## src/rtl/apb_master_bridge.sv

```systemverilog
// Single-clock APB requester: accepts one user command at a time and runs it
// through SETUP/ACCESS on one of NUM_SLAVES completers, reporting via a done pulse.
module apb_master_bridge #(
    parameter int ADDR_WIDTH = 9,
    parameter int DATA_WIDTH = 8,
    parameter int NUM_SLAVES = 2,
    parameter int TIMEOUT    = 16
) (
    input  logic                             PCLK,
    input  logic                             PRESETn,
    input  logic                             transfer,
    input  logic                             READ_WRITE,
    input  logic [ADDR_WIDTH-1:0]            apb_write_paddr,
    input  logic [DATA_WIDTH-1:0]            apb_write_data,
    input  logic [DATA_WIDTH/8-1:0]          apb_write_strb,
    input  logic [ADDR_WIDTH-1:0]            apb_read_paddr,
    output logic [DATA_WIDTH-1:0]            apb_read_data_out,
    output logic                             PSLVERR,
    output logic                             done,
    output logic                             busy,
    output logic [NUM_SLAVES-1:0]            PSEL,
    output logic                             PENABLE,
    output logic                             PWRITE,
    output logic [ADDR_WIDTH-1:0]            PADDR,
    output logic [DATA_WIDTH-1:0]            PWDATA,
    output logic [DATA_WIDTH/8-1:0]          PSTRB,
    input  logic [NUM_SLAVES*DATA_WIDTH-1:0] s_prdata,
    input  logic [NUM_SLAVES-1:0]            s_pready,
    input  logic [NUM_SLAVES-1:0]            s_pslverr,
    output logic [1:0]                       state_dbg
);
    localparam int SEL_BITS  = (NUM_SLAVES > 1) ? $clog2(NUM_SLAVES) : 1;
    localparam int CNT_WIDTH = $clog2(TIMEOUT + 1);

    typedef enum logic [1:0] {
        IDLE   = 2'd0,
        SETUP  = 2'd1,
        ACCESS = 2'd2
    } state_t;

    state_t                  state;
    logic [CNT_WIDTH-1:0]    tmo_cnt;
    logic                    comp_pending;
    logic                    err_stage;
    logic                    rd_load;
    logic [DATA_WIDTH-1:0]   rdata_stage;

    logic [ADDR_WIDTH-1:0]   cmd_addr;
    logic [SEL_BITS-1:0]     cmd_idx;
    logic [NUM_SLAVES-1:0]   cmd_psel;
    logic                    sel_ready;
    logic                    sel_err;
    logic [DATA_WIDTH-1:0]   sel_rdata;
    logic                    complete;
    logic                    comp_err;
    logic                    comp_rd;
    logic                    take;

    assign state_dbg = state;

    // An out-of-range index matches no PSEL bit, so an all-zero PSEL in SETUP
    // is exactly the decode-error case; the completer mux is an AND-OR on PSEL.
    always_comb begin
        cmd_addr  = READ_WRITE ? apb_read_paddr : apb_write_paddr;
        cmd_idx   = cmd_addr[ADDR_WIDTH-1 -: SEL_BITS];
        cmd_psel  = '0;
        sel_rdata = '0;
        for (int i = 0; i < NUM_SLAVES; i++) begin
            cmd_psel[i] = (cmd_idx == SEL_BITS'(i));
            if (PSEL[i]) begin
                sel_rdata = sel_rdata | s_prdata[i*DATA_WIDTH +: DATA_WIDTH];
            end
        end
        sel_ready = |(PSEL & s_pready);
        sel_err   = |(PSEL & s_pslverr);
    end

    always_comb begin
        complete = 1'b0;
        comp_err = 1'b0;
        comp_rd  = 1'b0;
        case (state)
            SETUP: begin
                if (PSEL == '0) begin
                    complete = 1'b1;
                    comp_err = 1'b1;
                end
            end
            ACCESS: begin
                if (sel_ready) begin
                    complete = 1'b1;
                    comp_err = sel_err;
                    comp_rd  = !PWRITE && !sel_err;
                end else if (tmo_cnt == CNT_WIDTH'(TIMEOUT - 1)) begin
                    complete = 1'b1;
                    comp_err = 1'b1;
                end
            end
            default: ;
        endcase
        // Handshake: a command is taken on any edge where transfer=1 and the
        // bridge is IDLE or completing; done rises one cycle after completion.
        take = transfer && ((state == IDLE) || complete);
    end

    always_ff @(posedge PCLK or negedge PRESETn) begin
        if (!PRESETn) begin
            state             <= IDLE;
            busy              <= 1'b0;
            PSEL              <= '0;
            PENABLE           <= 1'b0;
            PWRITE            <= 1'b0;
            PADDR             <= '0;
            PWDATA            <= '0;
            PSTRB             <= '0;
            apb_read_data_out <= '0;
            PSLVERR           <= 1'b0;
            done              <= 1'b0;
            tmo_cnt           <= '0;
            comp_pending      <= 1'b0;
            err_stage         <= 1'b0;
            rd_load           <= 1'b0;
            rdata_stage       <= '0;
        end else begin
            // Result is staged so a following back-to-back completion cannot
            // overwrite PSLVERR/read data before its done pulse is seen.
            done         <= comp_pending;
            comp_pending <= complete;
            if (comp_pending) begin
                PSLVERR <= err_stage;
                if (rd_load) begin
                    apb_read_data_out <= rdata_stage;
                end
            end
            if (complete) begin
                err_stage   <= comp_err;
                rd_load     <= comp_rd;
                rdata_stage <= sel_rdata;
            end

            if (take) begin
                state   <= SETUP;
                busy    <= 1'b1;
                PSEL    <= cmd_psel;
                PENABLE <= 1'b0;
                PWRITE  <= !READ_WRITE;
                PADDR   <= cmd_addr;
                PWDATA  <= apb_write_data;
                PSTRB   <= READ_WRITE ? '0 : apb_write_strb;
                tmo_cnt <= '0;
            end else if (!complete && state == SETUP) begin
                state   <= ACCESS;
                PENABLE <= 1'b1;
            end else if (!complete && state == ACCESS) begin
                tmo_cnt <= tmo_cnt + 1'b1;
            end else begin
                state   <= IDLE;
                busy    <= 1'b0;
                PSEL    <= '0;
                PENABLE <= 1'b0;
                PSTRB   <= '0;
                tmo_cnt <= '0;
            end
        end
    end
endmodule

```

## config.mk

```make
export PLATFORM = ihp-sg13g2
export DESIGN_NAME = apb_master_bridge
export DESIGN_NICKNAME = d
export VERILOG_FILES = /design/src/rtl/apb_master_bridge.sv
export SDC_FILE = /design/constraint.sdc
export NUM_CORES = 1
export LEC_CHECK = 0
export ABC_AREA = 1
export BUFFER_PORTS_ARGS = -buffer_cell sg13g2_buf_2
export CORE_MARGIN = 18
export CORE_UTILIZATION = 55
export DETAILED_ROUTE_END_ITERATION = 8
export GPL_TIMING_DRIVEN = 1
export PLACE_DENSITY_LB_ADDON = 0.2
export SLEW_MARGIN = 20
export SYNTH_ARGS = -nofsm -noshare
export SYNTH_HDL_FRONTEND = slang
export SYNTH_SLANG_ARGS = --single-unit
```

## constraint.sdc

```tcl
create_clock -name PCLK -period 2 [get_ports PCLK]
set_input_delay 0.2 -clock PCLK [delete_from_list [all_inputs] [get_ports PCLK]]
set_output_delay 0.2 -clock PCLK [all_outputs]
set_load 0.05 [all_outputs]
```

==> impl_metrics.env <==
export IMPL_outcome="finished, final reports clean"
export IMPL_period_share=0.681
export IMPL_pwr_density_cell_nw_per_um2=726
export IMPL_ctsHoldBuffers=0
export IMPL_yosys_warnings=1
export IMPL_stdcell_area_um2=5110
export IMPL_cts_reportedPaths_clkPinSlew_ns=0.05
export IMPL_syn_area_um2=4170
export IMPL_synth_xor_area_share=0.00348
export IMPL_dpl_cell_area_um2=4950
export IMPL_cp_max_fo=8
export IMPL_slew_viol_final=0
export IMPL_hold_viol_final=0
export IMPL_crit_arrival_ns=1.47
export IMPL_drt_wl_total_mm=7.69
export IMPL_syn2layout_area_growth_pct=22.7
export IMPL_muxShareOfSynthArea=0.0392
export IMPL_fin_cells=361
export IMPL_antenna_found_initial=0
export IMPL_post_cts_resized=0
export IMPL_drv_cap=0
export IMPL_synth_area_top_cells="dfrbpq_1 59%, nand2_1 14%, o21ai_1 6.1%, nand3_1 5.7%, mux2_1 3.9%"
export IMPL_place_inst=346
export IMPL_dr_pass1_iters=4
export IMPL_tns_ns=0
export IMPL_max_slew_worst_pin_slew_ns=0.266
export IMPL_yosysTopAreaCell="dfrbpq_1"
export IMPL_io_buffers=85
export IMPL_clk_latency_ns=0.23
export IMPL_ir_drop_mv=5.62
export IMPL_hp_class="in2reg"
export IMPL_fin_crit_ns=1.36
export IMPL_tap_cells=0
export IMPL_die_x_um=123
export IMPL_postCtsSetupBuffers=0
export IMPL_slew_headroom=0.894
export IMPL_yosysMostFrequentCell="nand2_1"
export IMPL_synth_comb_area_leader="simple AND/OR/NAND/NOR gates"
export IMPL_yosysTopAreaCellShare=0.588
export IMPL_place_hpwl_mm=6.31
export IMPL_ys_types=21
export IMPL_drive_gt1_frac=0.274
export IMPL_num_rows=22
export IMPL_via_count=1879
export IMPL_n_antenna_cell=0
export IMPL_avgSynthCellArea_um2=16.5
export IMPL_yosys_area_share_simple=0.226
export IMPL_yosys_register_bits=50
export IMPL_gr_usage_metal2=0.175
export IMPL_setup_viol=0
export IMPL_initial_core_util=0.580
export IMPL_use_metal3=0.114
export IMPL_cp_data_required_time_ns=2.11
export IMPL_grt_ovfl_total=0
export IMPL_place_congestion=0.552
export IMPL_clock_sinks=50
export IMPL_p_leak_nw=157
export IMPL_die_h_um=123
export IMPL_cts_tree="done"
export IMPL_grtUsageTotal=0.0705
export IMPL_drtIter0Drc=99
export IMPL_drv_fanout=0
export IMPL_io_pin_count=86
export IMPL_start_kind="flop"
export IMPL_yosys_top_cells_count="79 x nand2_1, 50 x dfrbpq_1, 28 x inv_1, 28 x o21ai_1, 26 x nand3_1"
export IMPL_seq_area_frac_synth=0.588
export IMPL_rsz0062_at_grt="false"
export IMPL_synth_nets=304
export IMPL_nets=408
export IMPL_clockBufferDepth=2
export IMPL_htreeDepth=3
export IMPL_grt_pass1_vias=1978
export IMPL_worstSetupEndpointType="flop"
export IMPL_core_area_um2=7190
export IMPL_remaining_drc_errors=0
export IMPL_clock_skew_ns=0.00313
export IMPL_viasPerCell=5.20
export IMPL_root_buffer="buf_4"
export IMPL_syn_inst=253
export IMPL_dieArea_um2=15100
export IMPL_criticalPathCategory="reg2reg"
export IMPL_wl_per_cell_um=21.3
export IMPL_grt_start_max_net_pins=9
export IMPL_grt_busiest_layer="Metal2"
export IMPL_fmax_mhz=734
export IMPL_cts_made_buffers=9
export IMPL_synth_compound_area_frac=0.0731
export IMPL_synth_ff_type="dfrbpq_1"
export IMPL_grt_pass1_wl_mm=12.1
export IMPL_grt_util_metal4=0
export IMPL_ant_nets=0
## sequential cells by signal, summed over array words and instances, names as in the netlist
signal / count
state_dbg: 1
err_stage: 1
PSTRB: 1
tmo_cnt: 5
PENABLE: 1
PSEL: 2
PSLVERR: 1
rdata_stage: 8
PWRITE: 1
PADDR: 9
comp_pending: 1
busy: 1
rd_load: 1
apb_read_data_out: 8
PWDATA: 8
done: 1
## power by group
part | internal, W | total [W] | switching, W
clock network | 0.000175 | 0.000385 | 0.000210
logic | 0.000372 | 0.00129 | 0.000916
registers | 0.00191 | 0.00204 | 0.000133
total | 0.00245 | 0.00371 | 0.00126
## stage by stage
step	worst slack, ns	util	hold WS (ns)	power (W)
after floorplan	0.846	-	0.210	0.00298
after global placement	0.718	0.689	0.219	0.00334
after detailed placement	0.654	0.689	0.220	0.00337
after CTS	0.627	0.712	0.133	0.00375
after global routing	0.441	0.712	0.121	0.00390
final	0.637	0.712	0.145	0.00371
## cell type report
type,instances,area (um2)
sequential,50,2450
fill,344,2070
multi-input combinational,162,1420
timing repair buffer,105,916
inverter,29,163
clock buffer,9,131
clock inverter,6,32.7
## kinds of logic after synthesis
group	Yosys count
flip-flops	50
buffers and inverters	41
multiplexers	9
AO/OA/AOI/OAI	33
AND/OR/NAND/NOR	119
XOR/XNOR	1
## path summary, 6_finish.rpt
| path | from | to | slack (ns) | cells past startpoint |
|---|---|---|---|---|
| setup / recovery | PSEL[0] | PADDR[3] | 0.64 | 10 |
| hold / removal | apb_write_data[6] | PWDATA[6] | 0.14 | 3 |
| setup reg to reg | PSEL[0] | PADDR[3] | 0.64 | 10 |
| hold reg to reg | comp_pending | done | 0.23 | 0 |
| max in group asynchronous | PRESETn | apb_read_data_out[6] | 1.31 | 3 |
| min in group asynchronous | PRESETn | PADDR[4] | 0.22 | 1 |
## critical path: stages (launching register included)
cell and delay, ns:
dfrbpq_1 0.25, nand2_1 0.06, o21ai_1 0.05, inv_1 0.08
nand2_1 0.08, nand2_2 0.05, nand3_1 0.23, nand2_2 0.15
buf_1 0.18, nand2_1 0.08, nand2_1 0.04
## placed cells by master (no fill, tap or decap)
master	instances
nor2_1	5
a21oi_1	4
nor3_1	1
nand2_2	3
a221oi_1	1
nor2b_2	1
buf_1	20
buf_2	85
nand3b_1	1
buf_4	9
inv_1	34
nand2b_1	2
nand2_1	79
nand3_1	26
mux2_1	9
o21ai_1	28
inv_4	1
dfrbpq_1	50
nor2b_1	1
xnor2_1	1
## routing by layer
layer / wire length [um] / part of all wire
Metal2: 4020 / 0.52
Metal5: 8 / 0.0010
Metal4: 130 / 0.017
Metal3: 3540 / 0.46
Note: power is estimated with default switching activity, not from simulation.
